### src/rtl/psg_write_ctrl.sv
// psg_write_ctrl: FIFO-buffered, tick-aligned write sequencer for an SN76489-style PSG.
// Define PSG_WR_TIMEOUT_EN to abandon writes whose READY handshake exceeds TIMEOUT_TICKS.
module psg_write_ctrl #(
    parameter int FIFO_DEPTH    = 16,
    parameter int GAP_TICKS     = 2,
    parameter int TIMEOUT_TICKS = 64
) (
    input  logic                        CLK100MHZ,
    input  logic                        CPU_RESETN,
    input  logic                        ti_clk_en,
    input  logic                        wr_valid,
    input  logic [7:0]                  wr_data,
    output logic                        wr_ready,
    input  logic                        ti_READY,
    output logic                        ti_nCE,
    output logic                        ti_nWE,
    output logic [7:0]                  ti_D,
    output logic                        busy,
    output logic [$clog2(FIFO_DEPTH):0] fifo_level,
    output logic                        overflow,
    output logic                        timeout_err
);
    localparam int AW = $clog2(FIFO_DEPTH);
    localparam int GW = (GAP_TICKS > 1) ? $clog2(GAP_TICKS) : 1;

    typedef enum logic [2:0] {IDLE, SETUP, STROBE, WAIT_DONE, RECOVER} state_t;

    state_t        state_q, state_d;
    logic [7:0]    mem_q [FIFO_DEPTH];
    logic [AW-1:0] wptr_q, wptr_d, rptr_q, rptr_d;
    logic [AW:0]   level_q, level_d;
    logic [7:0]    data_q, data_d;
    logic          strobe_q, strobe_d;
    logic [GW-1:0] gap_q, gap_d;
    logic          ovf_q, ovf_d;
    logic          push, pop, empty, full;

`ifdef PSG_WR_TIMEOUT_EN
    localparam int TW = $clog2(TIMEOUT_TICKS + 1);
    logic [TW-1:0] to_q, to_d;
    logic          terr_q, terr_d;
`endif

    always_comb begin
        empty    = level_q == '0;
        full     = level_q == (AW+1)'(FIFO_DEPTH);
        pop      = ti_clk_en && state_q == IDLE && !empty;
        wr_ready = !full || pop;
        push     = wr_valid && wr_ready;
        wptr_d   = push ? wptr_q + 1'b1 : wptr_q;
        rptr_d   = pop ? rptr_q + 1'b1 : rptr_q;
        level_d  = level_q + (AW+1)'(push) - (AW+1)'(pop);
        ovf_d    = ovf_q || (wr_valid && !wr_ready);
        state_d  = state_q;
        data_d   = data_q;
        strobe_d = strobe_q;
        gap_d    = gap_q;
        if (ti_clk_en) begin
            case (state_q)
                IDLE: if (!empty) begin
                    data_d  = mem_q[rptr_q];
                    state_d = SETUP;
                end
                SETUP: begin
                    strobe_d = 1'b1;
                    state_d  = STROBE;
                end
                STROBE: if (!ti_READY) state_d = WAIT_DONE;
                WAIT_DONE: if (ti_READY) begin
                    strobe_d = 1'b0;
                    gap_d    = '0;
                    state_d  = RECOVER;
                end
                RECOVER: if (gap_q == GW'(GAP_TICKS - 1)) state_d = IDLE;
                         else gap_d = gap_q + 1'b1;
                default: state_d = IDLE;
            endcase
        end
`ifdef PSG_WR_TIMEOUT_EN
        to_d   = to_q;
        terr_d = terr_q;
        // A handshake that completes on the expiry tick wins over the timeout.
        if (ti_clk_en) begin
            if (state_q == SETUP) to_d = '0;
            else if ((state_q == STROBE || state_q == WAIT_DONE) && state_d != RECOVER) begin
                if (to_q == TW'(TIMEOUT_TICKS - 1)) begin
                    strobe_d = 1'b0;
                    gap_d    = '0;
                    state_d  = RECOVER;
                    terr_d   = 1'b1;
                end else to_d = to_q + 1'b1;
            end
        end
`endif
    end

    always_ff @(posedge CLK100MHZ or negedge CPU_RESETN) begin
        if (!CPU_RESETN) begin
            state_q  <= IDLE;
            wptr_q   <= '0;
            rptr_q   <= '0;
            level_q  <= '0;
            data_q   <= '0;
            strobe_q <= 1'b0;
            gap_q    <= '0;
            ovf_q    <= 1'b0;
        end else begin
            state_q  <= state_d;
            wptr_q   <= wptr_d;
            rptr_q   <= rptr_d;
            level_q  <= level_d;
            data_q   <= data_d;
            strobe_q <= strobe_d;
            gap_q    <= gap_d;
            ovf_q    <= ovf_d;
        end
    end

    always_ff @(posedge CLK100MHZ) begin
        if (push) mem_q[wptr_q] <= wr_data;
    end

`ifdef PSG_WR_TIMEOUT_EN
    always_ff @(posedge CLK100MHZ or negedge CPU_RESETN) begin
        if (!CPU_RESETN) begin
            to_q   <= '0;
            terr_q <= 1'b0;
        end else begin
            to_q   <= to_d;
            terr_q <= terr_d;
        end
    end
    assign timeout_err = terr_q;
`else
    assign timeout_err = 1'b0;
`endif

    // strobe_q is the single source for both strobes so they can never split.
    assign ti_nCE     = !strobe_q;
    assign ti_nWE     = !strobe_q;
    assign ti_D       = data_q;
    assign busy       = !empty || state_q != IDLE;
    assign fifo_level = level_q;
    assign overflow   = ovf_q;
endmodule

### config.mk
export PLATFORM = ihp-sg13g2
export DESIGN_NAME = psg_write_ctrl
export DESIGN_NICKNAME = d
export VERILOG_FILES = /design/src/rtl/psg_write_ctrl.sv
export SDC_FILE = /design/constraint.sdc
export NUM_CORES = 1
export LEC_CHECK = 0
export ABC_AREA = 1
export BUFFER_PORTS_ARGS = -buffer_cell sg13g2_buf_2
export CORE_MARGIN = 25
export CORE_UTILIZATION = 50
export DETAILED_ROUTE_END_ITERATION = 12
export PLACE_DENSITY = 0.79
export SLEW_MARGIN = 20
export SYNTH_ARGS = -nofsm -noshare
export SYNTH_HDL_FRONTEND = slang
export SYNTH_SLANG_ARGS = --single-unit
### constraint.sdc
create_clock -name CLK100MHZ -period 1.4 [get_ports CLK100MHZ]
set_input_delay 0.07 -clock CLK100MHZ [delete_from_list [all_inputs] [get_ports CLK100MHZ]]
set_output_delay 0.07 -clock CLK100MHZ [all_outputs]
set_load 0.01 [all_outputs]
# --- After elaboration in Yosys (flattened, before gate mapping) ---
# Memories as Yosys holds them, arrays and structs flattened. A register that Yosys moved wholly into a read port is not among the register bits.
# Index checks and enable logic that the tools add are counted.
# W data, S select, Z words.
classes:
  n_addsub: 5
  eq_ne: 9
  muxes: 11
  n_bitwise: 1
  reduce_logical: 21
op_table:
  columns: ["op", "n"]
  rows:
  - ["$pmux W3 S5", 1]
  - ["$mux W3", 4]
  - ["$reduce_and A3 Y1", 3]
  - ["$add A4 B1 Y4 const B", 2]
  - ["$ne A2 B2 Y1 const B", 4]
  - ["$eq A3 B2 Y1 const B", 2]
  - ["$add A5 B1 Y5", 1]
  - ["$eq A5 B5 Y1 const B", 1]
  - ["$logic_not A1 Y1", 5]
  - ["$logic_not A5 Y1", 1]
  - ["$reduce_and A5 Y1", 1]
  - ["$sub A5 B1 Y5", 1]
  - ["$logic_and A1 B1 Y1", 4]
  - ["$mux W1", 4]
  - ["$pmux W1 S2", 2]
  - ["$reduce_bool A2 Y1", 2]
  - ["$eq A3 B1 Y1 const B", 1]
  - ["$eq A3 B3 Y1 const B", 1]
  - ["$logic_not A3 Y1", 1]
  - ["$logic_or A1 B1 Y1", 3]
  - ["$reduce_bool A3 Y1", 1]
  - ["$add A1 B1 Y1 const B", 1]
  - ["$not A1 Y1", 1]
word_totals:
  ff_bits: 19
  mem_bits_rw: 128
  in_bits: 13
  memories: 1
memory_table:
  columns: ["memory", "depth", "width", "read_ports", "rd_clocked_by_memory_dff", "write_ports", "line_no", "text"]
  rows:
  - ["mem_q", 16, 8, 1, 1, 1, "29", "logic [7:0] mem_q [FIFO_DEPTH];"]

# --- Longest topological paths before layout ---
# Gate-level depths: netlist (run 1).
logic_depth:
  ltp_word: 7
  mapped_depth: 12
  depth_no_buf: 10

# --- Worst setup path after synthesis (run 1) ---
# Ideal clock, no wire load.
synth_path:
  path_type: "reg-to-reg"
  start: "reg level_q[2], in the netlist fifo_level[2]"
  end: "mem mem_q[7][7]"
  t_arrival_ns: 1.168
  required_time_ns: 1.274
  path_slack_ns: 0.106
  stages_incl_launch_ff: 12
  path_buffers: 2
  path_cell_list: "dfrbpq_1 -> nor2_1 -> nand2_1 -> nor2_1 -> nand3_1 -> buf_4 -> nand2_2 -> nor3_2 -> nand2_2 -> buf_8 -> nand2_1 -> o21ai_1"
synth_between:
  elab_chain_cells: 7
synth_rtl:
  columns: ["element", "line_no", "text"]
  rows:
  - ["from (decl)", "31", "logic [AW:0] level_q, level_d;"]
  - ["from (signal assigned)", "111", "level_q <= level_d;"]
  - ["$logic_not A5 Y1", "45", "empty = level_q == '0;"]
  - ["$logic_not A1 Y1", "47", "pop = ti_clk_en && state_q == IDLE && !empty;"]
  - ["$logic_and A1 B1 Y1", "47", null]
  - ["$logic_or A1 B1 Y1 *", "48", "wr_ready = !full || pop;"]
  - ["net wr_ready", "13", "output logic wr_ready,"]
  - ["$logic_and A1 B1 Y1 *", "49", "push = wr_valid && wr_ready;"]
  - ["$mux W1 *", "120", "if (push) mem_q[wptr_q] <= wr_data;"]
  - ["$mux W1 (implied by the code) *", "120", null]
  - ["to (decl)", "29", null]
# Mark *: on every way through the listed nets, which the timed path passes. The rest lies on a longest branch.

# --- Worst setup path after layout (run 1) ---
layout_path:
  start: "reg level_q[2], in the netlist fifo_level[2]"
  end: "mem mem_q[8][3]"
layout_between:
  elab_chain_cells: 7
layout_rtl:
  columns: ["element", "line_no"]
  rows:
  - ["$logic_not A5 Y1", "45"]
  - ["$logic_not A1 Y1", "47"]
  - ["$logic_and A1 B1 Y1", "47"]
  - ["$logic_or A1 B1 Y1 *", "48"]
  - ["$logic_and A1 B1 Y1 *", "49"]
  - ["$mux W1 *", "120"]
  - ["$mux W1 (implied by the code) *", "120"]
# Mark *: on every way between the ends. The rest lies on a longest branch, timed or not.

==> flow_metrics.env, run 1 <==
export IMPL_top_level_ports=32
export IMPL_cts_root_buf="buf_8"
export IMPL_stdcell_count=1090
export IMPL_wl_metal4_microns=1350
export IMPL_place_area_sq_mm=0.0149
export IMPL_post_drt_wl_per_cell_microns=24.5
export IMPL_end_kind="flop"
export IMPL_core_area_sq_mm=0.0257
export IMPL_worstSetupPathType="flop to flop"
export IMPL_nets=1100
export IMPL_r2r_slack_ps=60
export IMPL_cts_tree="built"
export IMPL_ys_top_cells_by_area="dfrbpq_1 57%, o21ai_1 9.8%, nand2_1 9.4%"
export IMPL_holdPathEnd="mem_q[4][1]"
export IMPL_whs_ps=54.2
export IMPL_max_freq_ghz=0.745
export IMPL_hpwlAfterDp_microns=19700
export IMPL_power_mw=19.2
export IMPL_grt_pass1_wl_microns=41100
export IMPL_h_tree_depth=5
export IMPL_drc=0
export IMPL_antenna_left=0
export IMPL_path_clk_slew_ps=30
export IMPL_gp_congestion=0.522
export IMPL_place_inst=1019
export IMPL_run_status="finished, violations left"
export IMPL_final_core_util_pct=65.0
export IMPL_num_vias=6342
export IMPL_drive_above_1_share_pct=12.4
export IMPL_synth_common_cells="171 x nand2_1, 155 x dfrbpq_1, 143 x o21ai_1, 78 x nand3_1, 57 x nand2b_1"
export IMPL_rr_worst_depth=12
export IMPL_ys_types=27
export IMPL_drv_fanout=1
export IMPL_powerDensity_mw_per_mm2=1150
export IMPL_yosysSeqAreaShare_pct=57.4
export IMPL_syn_area_sq_mm=0.0132
export IMPL_clock_sinks=155
export IMPL_first_pass_iters=4
export IMPL_antenna_found_initial=0
export IMPL_syn2layout_area_growth_pct=26.2
export IMPL_syn_area_per_cell_sq_um=16.4
export IMPL_rsz0062_at_grt="true"
export IMPL_synth_cells=807
export IMPL_peakVddDrop_mv=18.3
export IMPL_period_share_pct=95.9
export IMPL_crit_required_ps=1640
export IMPL_r2r_start="fifo_level[2]"
export IMPL_diodes=0
export IMPL_p_leak_nw=677
export IMPL_metal2_length_microns=13900
export IMPL_reg2reg_to="mem_q[8][3]"
export IMPL_num_rows=42
export IMPL_taps=0
export IMPL_drtIter0Drc=397
export IMPL_worstPathArrival_ps=1580
export IMPL_start_util_pct=51.5
export IMPL_grt_pass1_vias=6145
export IMPL_hp_start="wr_data[1]"
export IMPL_yosysMostFrequentCell="nand2_1"
export IMPL_synth_warnings=1
export IMPL_fin_area_sq_mm=0.0167
export IMPL_grt_usage_pct=7.88
export IMPL_path_max_fanout=8
export IMPL_grt_ovfl_total=0
export IMPL_die_w_microns=213
export IMPL_hp_class="input port to flop"
export IMPL_finalWirelength_microns=26700
export IMPL_finalHoldViolCount=0
export IMPL_synthFlopType="dfrbpq_1"
export IMPL_numCtsBuffers=49
export IMPL_clockBufferDepth=3
export IMPL_max_slew_margin_pct=88.0
export IMPL_final_setup_viol_count=0
export IMPL_viasPerCell=5.82
export IMPL_io_buffer_count=30
export IMPL_min_period_ps=1340
export IMPL_synth_seq_cells=155
export IMPL_grt_max_degree=17
export IMPL_die_h_microns=213
export IMPL_dieArea_sq_mm=0.0452
export IMPL_cp_start_kind="flop"
export IMPL_slew_violations=0
export IMPL_fin_skew_ps=17.7
export IMPL_max_slew_worst_pin_slew_ps=301
export IMPL_dr_wl_metal3_microns=11500
export IMPL_cap_violations=0
export IMPL_synth_top_cell_area_share_pct=57.4
export IMPL_fillers=1257
export IMPL_violations="fanout limit"
export IMPL_yosys_area_top_type="dfrbpq_1"
export IMPL_insertion_delay_ps=380
export IMPL_hold_depth=3
[per-stage QoR]
stage | setup TNS [ps] | setup WS, ps
after floorplan | 0 | 106
final | 0 | 58.1
after global routing | -55.7 | -26.6
after CTS | 0 | 1.12
after detailed placement | 0 | 37.9
after global placement | 0 | 73.6
[report_power, final]
group / total, mW / internal, mW / switching [mW]
logic: 4.78 / 2.03 / 2.75
registers: 9.51 / 8.74 / 0.772
clock network: 4.91 / 3.40 / 1.51
total: 19.2 / 14.2 / 5.04
[critical path: stages (launching register included)]
cell and delay [ps]:
dfrbpq_1 170, nor2_1 90, nand2_1 60, nor2_1 70
nand3_1 120, nand2_2 90, nor2_2 50, buf_8 90
buf_1 70, nand3_1 60, buf_1 190, nand2_1 90
o21ai_1 60
[cell type report]
class                      count  area [sq um]  area share (%)
inverter                      32           178            1.07
sequential                   155          7600            45.5
timing repair buffer         162          1540            9.22
tie                          129           936            5.61
clock inverter                 5          27.2           0.163
clock buffer                  49          1500            9.01
multi-input combinational    558          4910            29.4
[kinds of logic after synthesis]
logic type,share of synthesized area (%)
xor+xnor,1.21
compound gates,14.1
buf+inv,5.41
other cells,0.110
simple gates,21.8
flops,57.4
[flip-flops by register name, summed over array words and instances, names as in the netlist]
name	cells
fifo_level	5
gap_q	1
mem_q	128
overflow	1
rptr_q	4
state_q	3
strobe_q	1
ti_D	8
wptr_q	4
[worst max-delay path by stage]
stage                              from       endpoint  slack, ps  cells after the start
after floorplan           fifo_level[2]    mem_q[7][7]        110                     11
after global routing      fifo_level[2]  fifo_level[4]        -30                      9
final                     fifo_level[2]    mem_q[8][3]         60                     12
after CTS                    state_q[0]   mem_q[12][1]          1                      8
after detailed placement     state_q[0]   mem_q[12][1]         40                      8
after global placement       state_q[0]   mem_q[12][4]         70                      8
[layer usage]
layer	track usage [%]	part of all wire, %
Metal2	20.2	52
Metal5	0	0.12
Metal4	0.0875	5.0
Metal3	12.1	43
[cell usage in the layout, fill, tap and decap left out]
master,count
nand2_1,169
dfrbpq_1,154
o21ai_1,143
tiehi,128
buf_1,86
nand3_1,78
nand2b_1,57
buf_2,49
buf_8,40
inv_1,35
a21oi_1,31
nor2_1,17
buf_16,16
buf_4,12
nand2_2,11
a22oi_1,10
xnor2_1,8
dlygate4sd3_1,8
a21o_1,7
nor3_1,6
a221oi_1,6
nand4_1,5
xor2_1,3
inv_2,2
nor2_2,2
nor2b_1,2
nor3_2,2
or2_1,1
tielo,1
dfrbpq_2,1
[timing repair]
| action | in CTS | in global routing |
|---|---|---|
| resized for setup | 0 | 9 |
| setup buffers | 0 | 9 |
| endpoints found under the hold margin | 16 | 0 |
| setup endpoints to repair | 0 | 53 |
| hold buffers | 8 | 0 |
(Power assumes the default switching activity.)
==> inputs of run 2 (changes only) <==
- PLACE_DENSITY: 0.79 -> not set
- PLACE_DENSITY_LB_ADDON: not set -> 0.1
- REMOVE_ABC_BUFFERS: not set -> 1
==> run 2 against run 1 <==
Against the previous run: register-to-register slack got worse by 40 ps; combinational power increased by 1%; hold slack improved by 4.9 ps; utilization increased by 0.52 points; sequential power about the same; largest power group unchanged; highest routed layer unchanged; the flow still finishes with violations (fanout limit); worst setup slack got worse by 35 ps; maximum frequency decreased by 2.6%; design area increased by 0.80%.
==> flow_metrics.env, run 2 (synthesis results as in run 1) <==
export IMPL_grt_pass1_vias=6364
export IMPL_crit_required_ps=1620
export IMPL_diodes=0
export IMPL_syn2layout_area_growth_pct=27.2
export IMPL_io_buffer_count=30
export IMPL_place_ws_ps=-137
export IMPL_nets=1104
export IMPL_run_status="finished, violations left"
export IMPL_rsz0062_at_grt="true"
export IMPL_period_share_pct=98.4
export IMPL_antenna_found_initial=0
export IMPL_clockBufferDepth=3
export IMPL_violations="fanout limit"
export IMPL_gr_usage_metal3_pct=13.3
export IMPL_path_clk_slew_ps=20
export IMPL_crit_family="simple AND/OR/NAND/NOR gates"
export IMPL_numCtsBuffers=49
export IMPL_gp_congestion=0.504
export IMPL_worstSetupStartpoint="state_q[2]"
export IMPL_cts_root_buf="buf_8"
export IMPL_layout_common_cells="169 x nand2_1, 151 x dfrbpq_1, 143 x o21ai_1"
export IMPL_crit_buf_inv=3
export IMPL_grt_max_degree=17
export IMPL_grt_usage_pct=8.14
export IMPL_slew_violations=0
export IMPL_num_vias=6391
export IMPL_taps=0
export IMPL_grt_pass1_wl_microns=42400
export IMPL_worstSetupPathType="flop to flop"
export IMPL_insertion_delay_ps=370
export IMPL_start_util_pct=51.5
export IMPL_antenna_left=0
export IMPL_top_register="mem_q"
export IMPL_drive_above_1_share_pct=14.8
export IMPL_regArea_sq_mm=0.00760
export IMPL_powerDensity_mw_per_mm2=1150
export IMPL_end_kind="flop"
export IMPL_r2r_start="state_q[2]"
export IMPL_peakVddDrop_mv=22.2
export IMPL_min_period_ps=1380
export IMPL_first_pass_iters=4
export IMPL_metal4_usage_pct=0.340
export IMPL_cap_violations=0
export IMPL_finalWirelength_microns=27900
export IMPL_drtIter0Drc=337
export IMPL_fin_skew_ps=8.02
export IMPL_post_drt_wl_per_cell_microns=25.5
export IMPL_drc=0
export IMPL_multi_input_area_sq_mm=0.00492
export IMPL_fin_ws_ps=22.7
export IMPL_grt_use_metal2_pct=19.6
export IMPL_worstPathArrival_ps=1600
export IMPL_grt_ovfl_total=0
export IMPL_final_setup_viol_count=0
export IMPL_crit_slowest_cell="dfrbpq_2"
export IMPL_clock_sinks=155
export IMPL_final_common_cell="nand2_1"
export IMPL_drv_fanout=1
export IMPL_finalHoldViolCount=0
export IMPL_largest_register_ffs=128
export IMPL_fin_area_sq_mm=0.0168
export IMPL_core_area_sq_mm=0.0257
export IMPL_grt_most_used_layer="Metal2"
export IMPL_p_leak_nw=667
export IMPL_hp_class="input port to flop"
export IMPL_die_h_microns=213
export IMPL_max_slew_worst_pin_slew_ps=295
export IMPL_hp_start="ti_clk_en"
export IMPL_die_w_microns=213
export IMPL_max_freq_ghz=0.726
export IMPL_dieArea_sq_mm=0.0452
export IMPL_whs_ps=59.1
export IMPL_cp_start_kind="flop"
export IMPL_top_level_ports=32
export IMPL_fin_setup_tns_ps=0
export IMPL_num_rows=42
export IMPL_hpwlAfterDp_microns=20700
export IMPL_max_slew_margin_pct=88.2
export IMPL_path_max_fanout=8
export IMPL_cts_tree="built"
export IMPL_fillers=1276
export IMPL_place_area_sq_mm=0.0147
export IMPL_power_mw=19.3
export IMPL_cp_cell_sequence="nor2_2 -> nand3_1 -> nand3_1 -> nand2_2 -> buf_2 -> nor3_2 -> buf_2 -> nand2_2 -> buf_4 -> o21ai_1"
export IMPL_cpPeakStageDelay_ps=200
export IMPL_h_tree_depth=5
export IMPL_viasPerCell=5.84
## run 2: cell types whose count changed in the layout (fill, tap and decap cells not counted), sizes merged
cell  delta
buf      +4
## run 2: routing by layer
| layer | share of wire (%) | routed length [microns] |
|---|---|---|
| Metal5 | 0.16 | 44 |
| Metal2 | 51 | 14100 |
| Metal4 | 3.8 | 1050 |
| Metal3 | 45 | 12700 |
## run 2: layout make-up
class / count / share of cell area, %
flip-flops and latches: 155 / 45.2
clock buffers: 49 / 8.94
tie cells: 129 / 5.57
clock inverters: 5 / 0.162
repair buffers: 166 / 9.82
inverters: 32 / 1.07
multi-input cells: 558 / 29.3
## run 2: worst min-delay path, delay by kind of cell
kind	cells	cell delay [ps]
compound gates	2	170
simple gates	1	70
buf+inv	1	70
## run 2: timing repair
action	4_1_cts	5_1_grt
gates cloned	0	0
hold buffers	8	0
setup buffers	13	21
endpoints found under the setup margin	69	142
hold endpoints to repair	15	0
resized for setup	6	41
pin swaps	8	15
## run 2: through the flow
step,util (%),cells
floorplan,-,874
global placement,57.3,1003
detailed placement,57.3,1003
CTS,64.3,1078
global route,65.5,1094
finish,65.5,1094
## run 2: worst paths after layout
path                          endpoint  slack, ps  cells after the start
max                        mem_q[7][6]         20                     10
min                         state_q[2]         60                      4
max reg2reg                mem_q[7][6]         20                     10
min reg2reg                   overflow        280                      2
max in group asynchronous      ti_D[2]        730                      3
min in group asynchronous    rptr_q[1]        310                      2
## run 2: where the power goes
| group | switching (mW) | internal [mW] |
|---|---|---|
| combinational | 2.79 | 2.06 |
| clock | 1.50 | 3.40 |
| sequential | 0.773 | 8.75 |
| total | 5.06 | 14.2 |
==> inputs of run 3 (changes only) <==
- clock period: 1.4 -> 1.45 ns (I/O delays scaled with it)
==> run 3 against run 2 <==
Against the previous run: sequential share of layout area grew 0.65 points; design area is 1.4% lower; first-iteration DRC count up 17%; maximum frequency shrank 1.1%; the run still ends with fanout limit unresolved; largest cell class unchanged; global-route usage is essentially flat.
==> flow_metrics.env, run 3 (synthesis results as in run 1) <==
export IMPL_largest_register_ffs=128
export IMPL_num_rows=42
export IMPL_final_common_cell="nand2_1"
export IMPL_max_slew_margin_pct=88.3
export IMPL_taps=0
export IMPL_h_tree_depth=5
export IMPL_clockBufferDepth=3
export IMPL_grt_ovfl_total=0
export IMPL_die_h_microns=213
export IMPL_finalHoldViolCount=0
export IMPL_die_w_microns=213
export IMPL_drive_above_1_share_pct=13.4
export IMPL_cp_cell_sequence="nor2_2 -> nand3_1 -> nand3_1 -> nand2_2 -> nor2_2 -> nand3_1 -> buf_1 -> o21ai_1"
export IMPL_whs_ps=19.7
export IMPL_cp_start_kind="flop"
export IMPL_path_max_fanout=8
export IMPL_cpPeakStageDelay_ps=200
export IMPL_crit_family="simple AND/OR/NAND/NOR gates"
export IMPL_worstSetupPathType="flop to flop"
export IMPL_fin_ws_ps=57.2
export IMPL_worstPathArrival_ps=1620
export IMPL_min_period_ps=1390
export IMPL_stdcell_count=1075
export IMPL_fillers=1293
export IMPL_antenna_found_initial=0
export IMPL_top_register="mem_q"
export IMPL_r2r_start="state_q[0]"
export IMPL_first_pass_iters=4
export IMPL_powerDensity_mw_per_mm2=1110
export IMPL_post_drt_wl_per_cell_microns=25.4
export IMPL_layout_common_cells="171 x nand2_1, 152 x dfrbpq_1, 143 x o21ai_1"
export IMPL_cap_violations=0
export IMPL_crit_slowest_cell="dfrbpq_2"
export IMPL_p_leak_nw=678
export IMPL_hpwlAfterDp_microns=20600
export IMPL_core_area_sq_mm=0.0257
export IMPL_path_clk_slew_ps=30
export IMPL_place_ws_ps=-25.5
export IMPL_nets=1085
export IMPL_dieArea_sq_mm=0.0452
export IMPL_run_status="finished, violations left"
export IMPL_io_buffer_count=30
export IMPL_grt_pass1_wl_microns=42500
export IMPL_drtIter0Drc=394
export IMPL_final_setup_viol_count=0
export IMPL_antenna_left=0
export IMPL_max_slew_worst_pin_slew_ps=292
export IMPL_power_mw=18.4
export IMPL_gp_congestion=0.505
export IMPL_clock_sinks=155
export IMPL_crit_required_ps=1680
export IMPL_fin_skew_ps=5.17
export IMPL_cts_tree="built"
export IMPL_cts_root_buf="buf_8"
export IMPL_period_share_pct=96.1
export IMPL_viasPerCell=5.86
export IMPL_fin_setup_tns_ps=0
export IMPL_insertion_delay_ps=370
export IMPL_worstSetupStartpoint="state_q[0]"
export IMPL_numCtsBuffers=49
export IMPL_drc=0
export IMPL_place_inst=1003
export IMPL_start_util_pct=51.5
export IMPL_slew_violations=0
export IMPL_end_kind="flop"
export IMPL_max_freq_ghz=0.718
export IMPL_path_common_cell="nand3_1"
export IMPL_syn2layout_area_growth_pct=25.4
export IMPL_grt_max_degree=17
export IMPL_grt_usage_pct=8.14
export IMPL_num_vias=6295
export IMPL_hp_class="input port to flop"
export IMPL_violations="fanout limit"
export IMPL_regArea_sq_mm=0.00760
export IMPL_multi_input_area_sq_mm=0.00490
export IMPL_diodes=0
export IMPL_finalWirelength_microns=27300
export IMPL_drv_fanout=1
export IMPL_crit_buf_inv=1
export IMPL_hp_start="wr_data[6]"
export IMPL_peakVddDrop_mv=32.2
export IMPL_grt_pass1_vias=6296
export IMPL_top_level_ports=32
run 3: worst paths after layout:
kind | slack, ps | cells after the start | to
hold reg to reg | 280 | 2 | mem_q[0][7]
hold / removal | 20 | 3 | mem_q[12][6]
setup / recovery | 60 | 8 | mem_q[10][3]
setup reg to reg | 60 | 8 | mem_q[10][3]
min in group asynchronous | 320 | 2 | strobe_q
max in group asynchronous | 740 | 4 | fifo_level[2]
run 3: per-layer routing:
metal | GRT usage [%] | wire length (microns)
Metal3 | 13.4 | 12500
Metal5 | 0 | 10
Metal4 | 0.243 | 1170
Metal2 | 19.6 | 13600
run 3: power breakdown:
part	total, mW	switching [mW]	internal [mW]
registers	9.21	0.763	8.45
clock network	4.72	1.44	3.28
logic	4.50	2.59	1.91
run 3: cell type report:
cell class	instances	area share, %
Timing Repair Buffer	147	8.63
Tie cell	129	5.65
Clock buffer	49	9.07
Sequential cell	155	45.8
Multi-Input combinational cell	558	29.6
Inverter	32	1.07
Clock inverter	5	0.164
run 3: repair_timing:
action | CTS | global route
hold buffers | 9 | 0
endpoints found under the setup margin | 12 | 125
pin swaps | 3 | 9
hold endpoints to repair | 21 | 0
resized for setup | 0 | 16
setup buffers | 4 | 9
run 3: through the flow:
stage / area [sq um] / utilization, %
2_1_floorplan: 13600 / -
3_3_place_gp: 14700 / 57.4
3_5_place_dp: 14700 / 57.4
4_1_cts: 16500 / 64.1
5_1_grt: 16600 / 64.6
6_report: 16600 / 64.6
run 3: worst register-to-register path, delay by kind of cell, from the launching register on:
kind / cells / stage delay [ps]
buffers and inverters: 1 / 200
AO/OA/AOI/OAI: 1 / 130
flip-flops: 1 / 200
AND/OR/NAND/NOR: 6 / 710
